File: config.mk
export PLATFORM = asap7
export DESIGN_NAME = digit_scorer
export DESIGN_NICKNAME = d
export VERILOG_FILES = /design/src/rtl/game_pkg.sv /design/src/rtl/digit_scorer.sv
export SDC_FILE = /design/constraint.sdc
export NUM_CORES = 1
export LEC_CHECK = 0
export BUFFER_PORTS_ARGS = -buffer_cell BUFx2_ASAP7_75t_R
export CORE_UTILIZATION = 35
export CORNER = TC
export DETAILED_ROUTE_END_ITERATION = 12
export SLEW_MARGIN = 15
export SYNTH_ARGS = -nofsm -noshare
export SYNTH_HDL_FRONTEND = slang
export SYNTH_SLANG_ARGS = --single-unit
File: constraint.sdc
# times in ps, capacitances in fF
create_clock -name vclk -period 2840
set_input_delay 426 -clock vclk [all_inputs]
set_output_delay 426 -clock vclk [all_outputs]
set_load 1 [all_outputs]
File: src/rtl/game_pkg.sv
// Shared types and constants for the digit code game.
package game_pkg;

    localparam int unsigned DIGIT_W = 4;

    typedef logic [DIGIT_W-1:0] digit_t;

    localparam digit_t DIGIT_MAX = 4'd9;

    typedef enum logic [2:0] {
        IDLE,
        LOAD,
        ENTRY,
        CHECK,
        REPORT,
        DONE
    } state_e;

endpackage

File: src/rtl/digit_scorer.sv
// Combinational bulls/cows scoring of a guess against the secret code.
module digit_scorer
    import game_pkg::*;
#(
    parameter int unsigned NUM_DIGITS = 4
) (
    input  logic [DIGIT_W*NUM_DIGITS-1:0] secret,
    input  logic [DIGIT_W*NUM_DIGITS-1:0] guess,
    output logic [3:0]                    bulls_c,
    output logic [3:0]                    cows_c
);

    logic [3:0] hist_s [10];
    logic [3:0] hist_g [10];
    logic [3:0] matched;
    digit_t     s_d;
    digit_t     g_d;

    // Per-value histograms; the sum of per-value minima counts all digit matches.
    always_comb begin
        bulls_c = '0;
        matched = '0;
        s_d     = '0;
        g_d     = '0;
        for (int v = 0; v < 10; v++) begin
            hist_s[v] = '0;
            hist_g[v] = '0;
        end
        for (int i = 0; i < NUM_DIGITS; i++) begin
            s_d = secret[i*DIGIT_W +: DIGIT_W];
            g_d = guess[i*DIGIT_W +: DIGIT_W];
            if (s_d == g_d) bulls_c = bulls_c + 4'd1;
            for (int v = 0; v < 10; v++) begin
                if (s_d == 4'(v)) hist_s[v] = hist_s[v] + 4'd1;
                if (g_d == 4'(v)) hist_g[v] = hist_g[v] + 4'd1;
            end
        end
        for (int v = 0; v < 10; v++) begin
            matched = matched + ((hist_s[v] < hist_g[v]) ? hist_s[v] : hist_g[v]);
        end
        cows_c = matched - bulls_c;
    end

endmodule

Word-level counts from Yosys, hierarchy flattened
Index checks and enable logic that the tools add are counted.

word-level totals
  register bits = 0
  bits in latches = 0
  memory bits (writable) = 0
  bits of input ports = 32
  output and inout port bits = 8
  word-level logic and storage cells = 261
  memories kept = 0
  memory bits (read-only) = 0

cells by class
  $add $sub $neg = 73
  divide/modulo/power cells = 0
  shift-type cells = 0
  $lt $le $gt $ge = 10
  reduce and logical (&&, ||, !) cells = 8
  eq/ne operators = 76
  bitwise operators = 0
  multiply operators = 0
  mux-type cells = 94

operator list
  cell                                                  number
  two-way mux 4 bit                                     73
  adder 4 x 1 -> 4 bit (second input constant)          63
  equality test 4 x 3 -> 1 bit (second input constant)  32
  equality test 4 x 2 -> 1 bit (second input constant)  16
  equality test 4 bit (second input constant)           16
  less-than comparator 4 bit                            10
  adder 4 bit                                           9
  equality test 4 x 1 -> 1 bit (second input constant)  8
  zero test 4 bit                                       8
  two-way mux 1 bit                                     21
  equality test 4 bit                                   4
  subtractor 4 bit                                      1

Logic depth before layout (Yosys ltp)
Gate-level depths: netlist (run 1).

  word-level depth = 20
  gate-level depth with buffers = 21

Worst setup path after synthesis (run 1)
OpenSTA, ideal clock, no wires.

  kind = input to output
  from = input guess[4]
  to = output cows_c[3]
  stages = 17
  slack = 1316.0 ps
  data arrival time = 1098.0 ps
  buffers on the path = 1
  path through = BUFx3 > INVx1 > OR4x1 > FAx1 > AND5x1 > INVx1 > OA211x2 > INVx1 > FAx1 > INVx1 > FAx1 > FAx1 > FAx1 > FAx1 > OR2x2 > XNOR2x2 > XNOR2x2

between the ends
  longest elaborated chain between the ends = 18
  elaborated cells between the ends (all ways) = 96
  classes of those cells = add/sub (32); order compare (10); eq/ne (10); mux (43); reduce/logical (1)

RTL lines
  element                                                          RTL line            RTL
  start, declared                                                  digit_scorer.sv:8   input logic [DIGIT_W*NUM_DIGITS-1:0] guess,
  equality test 4 x 1 -> 1 bit or zero test 4 bit (tied branches)  digit_scorer.sv:35  if (g_d == 4'(v)) hist_g[v] = hist_g[v] + 4'd1;
  two-way mux 4 bit                                                digit_scorer.sv:35
  adder 4 x 1 -> 4 bit                                             digit_scorer.sv:35
  two-way mux 4 bit                                                digit_scorer.sv:35
  adder 4 x 1 -> 4 bit                                             digit_scorer.sv:35
  two-way mux 4 bit                                                digit_scorer.sv:35
  less-than comparator 4 bit                                       digit_scorer.sv:39  matched = matched + ((hist_s[v] < hist_g[v]) ? hist_s[v] : hist_g[v]);
  two-way mux 4 bit                                                digit_scorer.sv:39
  adder 4 bit (9 in series)                                        digit_scorer.sv:39
  subtractor 4 bit *                                               digit_scorer.sv:41  cows_c = matched - bulls_c;
  end, declared                                                    digit_scorer.sv:10  output logic [3:0] cows_c

Every way passes the cells marked *; elsewhere a longest branch is shown, timed or not.

Worst setup path in the final report (run 1)
  from = input guess[0]
  to = output cows_c[3]

between the ends
  longest elaborated chain between the ends = 20
  elaborated cells between the ends (all ways) = 118
  classes of those cells = add/sub (43); order compare (10); eq/ne (10); mux (54); reduce/logical (1)

RTL lines
  element                                                          RTL line
  equality test 4 x 1 -> 1 bit or zero test 4 bit (tied branches)  digit_scorer.sv:35
  two-way mux 1 bit                                                digit_scorer.sv:35
  adder 4 x 1 -> 4 bit                                             digit_scorer.sv:35
  two-way mux 4 bit                                                digit_scorer.sv:35
  adder 4 x 1 -> 4 bit                                             digit_scorer.sv:35
  two-way mux 4 bit                                                digit_scorer.sv:35
  adder 4 x 1 -> 4 bit                                             digit_scorer.sv:35
  two-way mux 4 bit                                                digit_scorer.sv:35
  less-than comparator 4 bit                                       digit_scorer.sv:39
  two-way mux 4 bit                                                digit_scorer.sv:39
  adder 4 bit (9 in series)                                        digit_scorer.sv:39
  subtractor 4 bit *                                               digit_scorer.sv:41

Marked as above.

==> results of run 1 <==
final cells by class:
type,count,area (µm²)
fillers,658,71.9
multi-input cells,314,36.6
inverters,79,3.47
repair buffers,39,2.84
well taps,80,2.33
tie cells,1,0.0437
worst paths after layout:
path,startpoint,endpoint,slack [ps],cells past startpoint
min,secret[7],bulls_c[2],973,6
max,guess[0],cows_c[3],1228,18
logic make-up after synthesis:
family	after synthesis
other	1
buffers and inverters	94
XOR/XNOR	36
AND/OR/NAND/NOR	184
adder cells (fa/ha/maj)	33
AO/OA/AOI/OAI	61
power groups by stage:
stage	registers [mW]	clock network (mW)	logic (mW)
floorplan	0	0	0.0123
finish	0	0	0.0153
global placement	0	0	0.0152
detailed placement	0	0	0.0154
global route	0	0	0.0161
CTS	0	0	0.0154
metrics by stage:
step | setup WS, ps | hold slack [ps] | power, mW
2_1_floorplan | 1316 | 918 | 0.0123
3_3_place_gp | 1236 | 975 | 0.0152
3_5_place_dp | 1229 | 974 | 0.0154
4_1_cts | 1230 | 975 | 0.0154
5_1_grt | 1197 | 979 | 0.0161
6_report | 1228 | 973 | 0.0153
layout by cell type (no fill, tap or decap), types with 3 or more instances in the layout:
cell type	instances
BUFx2	39
NAND2x1	19
OA211x2	17
OR2x2	15
AND3x1	43
OA21x2	12
FAx1	32
AOI211x1	4
AND2x2	16
OR4x1	35
AO21x1	12
AND4x1	10
NOR2x1	17
XOR2x2	19
INVx1	78
XNOR2x2	14
OAI21x1	4
AO221x1	3
OR3x1	23
routing by layer:
metal | up-vias | GRT usage, % | wire [µm]
M1 | 1383 | - | -
M2 | 1962 | 16.1 | 361
M7 | - | 0 | 0
M3 | 182 | 16.3 | 530
M4 | 35 | 0.697 | 62
M6 | 0 | 0 | 0
M5 | 0 | 0.894 | 33
worst max-delay path: cells and delay by family:
| kind | cells | cell delay (ps) |
|---|---|---|
| xor gates and xnor gates | 2 | 62 |
| AOI/OAI and AO/OA | 1 | 35 |
| buffers and inverters | 6 | 110 |
| and+or+nand+nor | 3 | 136 |
| adders and majority gates | 6 | 414 |
==> flow_summary.ini, run 1 <==
[critical_path]
crit_top_cell = FAx1
path_max_fanout = 9
crit_path_end_kind = output port
crit_chain = BUFx2 > INVx1 > OR4x1 > FAx1 > AND5x1 > INVx1 > OA211x2 > INVx1 > FAx1 > INVx1 > FAx1 > FAx1 > FAx1 > FAx1 > OR2x2 > XNOR2x2 > XNOR2x2 > BUFx2
slowest_stage = FAx1
required_ps = 2414
path_class = in -> out
critPathMaxStageDelay_ps = 100
start_kind = input port
cp.arrival_ps = 1186

[layout]
drive_above_1_share_pct = 32.1
final_cell_area_um2 = 45.3
syn2layout_area_growth_pct = 9.17
instances_no_fill = 513
seq_cells = 0
n_antenna_cell = 0
num-clock-buffers = 0
seqCellArea_um2 = 0
fin_util_pct = 38.6
nNetsFinal = 499

[timing]
worst_pin_slew_ps = 130
setup_viol = 0
rsz0062_at_grt = false
post-route-min-period_ps = 1612
finalSetupTns_ps = 0
max-slew-margin-rel_pct = 59.4
clock.fmax_mhz = 620
hold_violations = 0
drv_slew = 0
post-route-period-util_pct = 56.8

[flow_run]
cap_viol_max_count = 0

[floorplan]
start_util_pct = 35.4
die-area_um2 = 166
num_rows = 40
ios = 40
die_y_um = 12.9
core_um2 = 117
dieWidth_um = 12.9

[clock_tree]
cts_resized = 0
cts_setup_buffers = 0
holdBufCountCts = 0

[drt]
wl_per_cell_um = 1.93
firstDrtPassIters = 4
vias_per_cell = 6.94
ant_nets = 0
routed_wl_um = 988
first_iter_violations = 116
vias = 3562
drc_errors = 0

[power]
combinationalPowerShare_pct = 100.0
power.share.sequential_pct = 0
internal-power_uw = 7.28
powerDensity_nw_per_um2 = 337
ir_worst_vdd_uv = 107
p_switching_uw = 7.96
swShare_pct = 52.1
clkPwrFrac_pct = 0
p_leak_nw = 38.5

[grt]
grt_use_total_pct = 7.12
grt_first_pass_wirelength_mm = 1.55
grt_start_max_net_pins = 10
grt_overflow = 0
grt_pass1_vias = 3275

[logic_synthesis]
netlist_top_cells_count = INVx1, AND3x1, OR4x1, FAx1, OR3x1
synth_comb_area_leader = simple AND/OR/NAND/NOR gates
yosysMostFrequentCell = INVx1
yosys_warnings = 1
synth.largest_area_cell = FAx1
synth.top_cell.area_share_pct = 15.7
synthXorXnorAreaFrac_pct = 14.0
yosys.area_share.simple_pct = 41.0
seq_area_frac_synth_pct = 0
synth_fp_nets = 473
avgSynthCellArea_um2 = 0.101
synth_compound_area_share_pct = 17.2
synthTopCellsByArea = FAx1, AND3x1, OR4x1, INVx1, XOR2x2
synth_fa_ha_area_share_pct = 16.1
synth_cell_types = 38
syn_area_um2 = 41.5
syn_inst = 409

[placed_design]
placed_cells = 513
gp_congestion = 0.579
port_buffers = 39
dpl-instance-area_um2 = 45.3
dpl.hpwl_um = 903

[run_status]
status = finished clean

[worst_hold_path]
hold_path.class = in -> out
(Power assumes the default switching activity.)
==> inputs of run 2 (changes only) <==
==> constraint.sdc (replaced) <==
# times in ps, capacitances in fF
create_clock -name vclk -period 1610
set_input_delay 241.5 -clock vclk [all_inputs]
set_output_delay 241.5 -clock vclk [all_outputs]
set_load 1 [all_outputs]
==> run 2 against run 1 <==
Net effect:
- first-iteration DRC count fell by 18%
- power increased by 76%
- via count rose by 0.76%
- combinational power grew 76%
- worst hold slack worse by 360 ps
- critical path type unchanged
- critical endpoint unchanged
==> flow_summary.ini, run 2 (synthesized netlist as in run 1, its figures left out) <==
[run_status]
status = finished clean

[power]
combinationalPowerShare_pct = 100.0
clkPwrFrac_pct = 0
swShare_pct = 52.2
internal-power_uw = 12.8
ir_worst_vdd_uv = 202
powerDensity_nw_per_um2 = 595
p_leak_nw = 38.5
power.share.sequential_pct = 0
p_switching_uw = 14.1

[grt]
grt_overflow = 0
grtUsagem3_pct = 16.0
grtUsagem2_pct = 16.3
grt_first_pass_wirelength_mm = 1.54
busiest_layer = M2
grt_start_max_net_pins = 10
m4_usage_pct = 0.529
grt_pass1_vias = 3219
grt_use_total_pct = 7.11

[clock_tree]
cts_setup_buffers = 0
cts_resized = 0
holdBufCountCts = 0

[layout]
seq_cells = 0
nFillCells = 671
syn2layout_area_growth_pct = 9.17
multi_input_comb_area_um2 = 36.6
layout_commonest_cell = INVx1
n_antenna_cell = 0
mostFrequentLayoutCells = INVx1, AND3x1, BUFx2
seqCellArea_um2 = 0
nNetsFinal = 499
drive_above_1_share_pct = 32.1
instances_no_fill = 513
num-clock-buffers = 0

[drt]
first_iter_violations = 95
drc_errors = 0
vias_per_cell = 7.00
ant_nets = 0
routed_wl_um = 990
firstDrtPassIters = 4
wl_per_cell_um = 1.93
vias = 3589

[floorplan]
die-area_um2 = 166
start_util_pct = 35.4
dieWidth_um = 12.9
num_rows = 40
die_y_um = 12.9
core_um2 = 117
ios = 40

[timing]
holdWs_ps = 608
max-slew-margin-rel_pct = 59.7
drv_slew = 0
worst_pin_slew_ps = 129
hold_violations = 0
post-route-period-util_pct = 77.6
setup_viol = 0
finalSetupTns_ps = 0
rsz0062_at_grt = false
post-route-min-period_ps = 1249
clock.fmax_mhz = 801

[critical_path]
cp.arrival_ps = 1007
path_max_fanout = 6
crit_path_end_kind = output port
path_class = in -> out
start_kind = input port
required_ps = 1369

[placed_design]
gp_congestion = 0.579
placed_cells = 513
dpl.hpwl_um = 900
port_buffers = 39

[flow_run]
cap_viol_max_count = 0

[worst_hold_path]
hold_path.class = in -> out
-- run 2: cell counts in the layout (fill, tap and decap cells not counted) --
Identical to the previous run, type by type.
-- run 2: final timing paths --
path	start	end	slack, ps	cells after the start
worst max-delay path	guess[3]	cows_c[3]	361	18
worst min-delay path	secret[11]	bulls_c[2]	608	6
-- run 2: critical path, stage by stage --
cell and delay (ps):
BUFx2 22, INVx1 18, OR4x1 48, FAx1 100, AND5x1 60, INVx1 9, OA211x2 34, INVx1 13
FAx1 57, INVx1 24, FAx1 66, FAx1 45, FAx1 80, FAx1 72, OR2x2 32, XNOR2x2 29
XNOR2x2 34, BUFx2 19
-- run 2: final cells by class --
class / instances / area share, %
multi-input combinational: 314 / 80.8
inverter: 79 / 7.66
timing repair buffer: 39 / 6.28
tap: 80 / 5.15
tie: 1 / 0.0966
-- run 2: power by group through the flow --
stage / sequential, mW / clock [mW] / combinational (mW)
floorplan: 0 / 0 / 0.0217
global placement: 0 / 0 / 0.0268
detailed placement: 0 / 0 / 0.0270
CTS: 0 / 0 / 0.0271
global route: 0 / 0 / 0.0283
finish: 0 / 0 / 0.0270
-- run 2: per-stage QoR --
step                setup WS (ps)  util (%)  power (mW)  area [µm²]
finish                        361      38.6      0.0270        45.3
CTS                           364      38.6      0.0271        45.3
global placement              375      38.6      0.0268        45.3
global route                  329      38.6      0.0283        45.3
detailed placement            365      38.6      0.0270        45.3
floorplan                     455         -      0.0217        41.5
-- run 2: per-layer routing --
layer	vias up	share of wire (%)	wire length [µm]
M1	1381	-	-
M2	1987	36	358
M3	183	54	532
M4	38	6.3	62
M5	0	3.6	36
M6	0	0	0
M7	-	0	0
==> inputs of run 3 (changes only) <==
--- a/config.mk
+++ b/config.mk
@@ -5,6 +5,7 @@
 export SDC_FILE = /design/constraint.sdc
 export NUM_CORES = 1
 export LEC_CHECK = 0
+export ABC_AREA = 1
 export BUFFER_PORTS_ARGS = -buffer_cell BUFx2_ASAP7_75t_R
 export CORE_UTILIZATION = 35
 export CORNER = TC
==> constraint.sdc (replaced) <==
# times in ps, capacitances in fF
create_clock -name vclk -period 1261
set_input_delay 189.15 -clock vclk [all_inputs]
set_output_delay 189.15 -clock vclk [all_outputs]
set_load 1 [all_outputs]
==> run 3 against run 2 <==
Net effect:
- synthesized area is 31% higher
- final area is 29% higher
- setup slack worse by 300 ps
- cell count is 27% higher
- sequential cell count stayed put
- worst hold slack worse by 110 ps
- count of clock-buffer cells in the layout stayed put
- sequential share of layout area stayed put
- wire length is 19% higher
- global-route usage is 0.17 points lower
- critical endpoint unchanged
- largest power group unchanged
==> flow_summary.ini, run 3 <==
[timing]
hold_violations = 0
post-route-min-period_ps = 1196
drv_slew = 0
post-route-period-util_pct = 94.8
worst_pin_slew_ps = 102
holdWs_ps = 493
max-slew-margin-rel_pct = 68.1
rsz0062_at_grt = false
finalSetupTns_ps = 0
clock.fmax_mhz = 836
setup_viol = 0
fin_ws_ps = 65.4

[grt]
grt_pass1_vias = 4074
grt_use_total_pct = 6.94
grt_overflow = 0
grt_start_max_net_pins = 9
grt_first_pass_wirelength_mm = 1.92

[layout]
final_cell_area_um2 = 58.5
multi_input_comb_area_um2 = 47.8
seqCellArea_um2 = 0
syn2layout_area_growth_pct = 7.28
num-clock-buffers = 0
mostFrequentLayoutCells = INVx1, NOR2x1, NAND2x1, XOR2x2, BUFx2
n_antenna_cell = 0
nNetsFinal = 630
drive_above_1_share_pct = 30.9
nFillCells = 825
seq_cells = 0
layout_commonest_cell = INVx1

[clock_tree]
cts_setup_buffers = 0
holdBufCountCts = 0
cts_resized = 0

[floorplan]
ios = 40
start_util_pct = 36.1
dieWidth_um = 14.5
num_rows = 45
die-area_um2 = 210
core_um2 = 151
die_y_um = 14.5

[logic_synthesis]
avgSynthCellArea_um2 = 0.101
yosys_warnings = 1
seq_area_frac_synth_pct = 0
synth.top_cell.area_share_pct = 12.4
syn_inst = 539
synthTopCellsByArea = XOR2x2, FAx1, NOR2x1, INVx1, NAND2x1
synth_fp_nets = 603
netlist_top_cells_count = INVx1, NOR2x1, NAND2x1, XOR2x2, AND3x1
synth_cell_types = 39
syn_area_um2 = 54.5
synth.largest_area_cell = XOR2x2
yosysMostFrequentCell = INVx1

[drt]
ant_nets = 0
vias_per_cell = 6.46
first_iter_violations = 120
firstDrtPassIters = 4
routed_wl_mm = 1.18
wl_per_cell_um = 1.80
vias = 4224
drc_errors = 0

[critical_path]
path_class = in -> out
path_max_fanout = 6
required_ps = 1072
cp.arrival_ps = 1006
crit_path_end_kind = output port
start_kind = input port

[power]
powerDensity_nw_per_um2 = 1360
p_leak_nw = 50.4
ir_worst_vdd_uv = 563
totalPowerFinal_uw = 79.3

[flow_run]
cap_viol_max_count = 0

[run_status]
status = finished clean

[placed_design]
dpl.hpwl_mm = 1.12
port_buffers = 39
gp_congestion = 0.574
dpl-instance-area_um2 = 58.5
place_ws_ps = 61.3

[worst_hold_path]
hold_path.class = in -> out
==> run 3: changes by cell type in the layout (fill, tap and decap cells not counted), sizes merged, moves of 9 or more <==
cell | previous run | this run
INV | 79 | 113
OAI21 | 4 | 16
NAND2 | 19 | 51
AO21 | 12 | 21
NOR2 | 18 | 62
OR2 | 15 | 3
AND2 | 16 | 32
OR4 | 35 | 15
AOI21 | 2 | 19
AND4 | 12 | 23
XOR2 | 20 | 44
OA211 | 17 | 2
==> run 3: per-stage QoR <==
stage               utilization (%)  instances
floorplan                         -        539
global placement               38.7        654
detailed placement             38.7        654
CTS                            38.7        654
global route                   38.7        654
finish                         38.7        654
==> run 3: area by class of cell <==
cell class                 instances  area share, %
inverter                         113           8.78
multi-input combinational        411           81.8
tap                               90           4.49
tie                                1         0.0748
timing repair buffer              39           4.86
==> run 3: worst paths after layout <==
check / from / to / slack, ps / cells after the start
worst max-delay path: secret[0] / cows_c[3] / 65 / 24
worst min-delay path: guess[15] / bulls_c[0] / 493 / 6
==> run 3: cells by family after synthesis <==
| kind of cell | after synthesis | share of synthesized area, % |
|---|---|---|
| compound gates | 80 | 16.3 |
| buf+inv | 127 | 12.2 |
| other cells | 1 | 0.0803 |
| fa+ha+maj | 34 | 12.5 |
| simple gates | 243 | 43.0 |
| xor+xnor | 54 | 15.9 |
==> run 3: worst max-delay path, stage by stage <==
cell	delay (ps)
BUFx2	22
INVx1	22
OR4x1	49
FAx1	53
INVx1	21
XOR2x2	37
INVx1	12
OR3x1	30
AO22x1	29
NAND2x1	15
AND2x2	22
INVx1	14
NAND2x1	17
OAI21x1	16
FAx1	44
INVx1	19
FAx1	76
FAx1	49
FAx1	79
FAx1	80
NOR2x1	21
XNOR2x2	37
XOR2x2	32
BUFx2	18
==> run 3: layer usage <==
metal / routed length, µm / vias up / track usage [%]
M3: 599 / 195 / 14.8
M6: 0 / 0 / 0
M4: 76 / 18 / 0.905
M5: 22 / 0 / 0.727
M2: 478 / 2311 / 16.8
M7: 0 / - / 0
M1: - / 1700 / -
==> run 3: where the power goes <==
| group | switching (mW) | total, mW | internal (mW) | leakage, nW |
|---|---|---|---|---|
| Clock | 0 | 0 | 0 | 0 |
| Sequential | 0 | 0 | 0 | 0 |
| Combinational | 0.0427 | 0.0793 | 0.0366 | 50.4 |
| Total | 0.0427 | 0.0793 | 0.0366 | 50.4 |
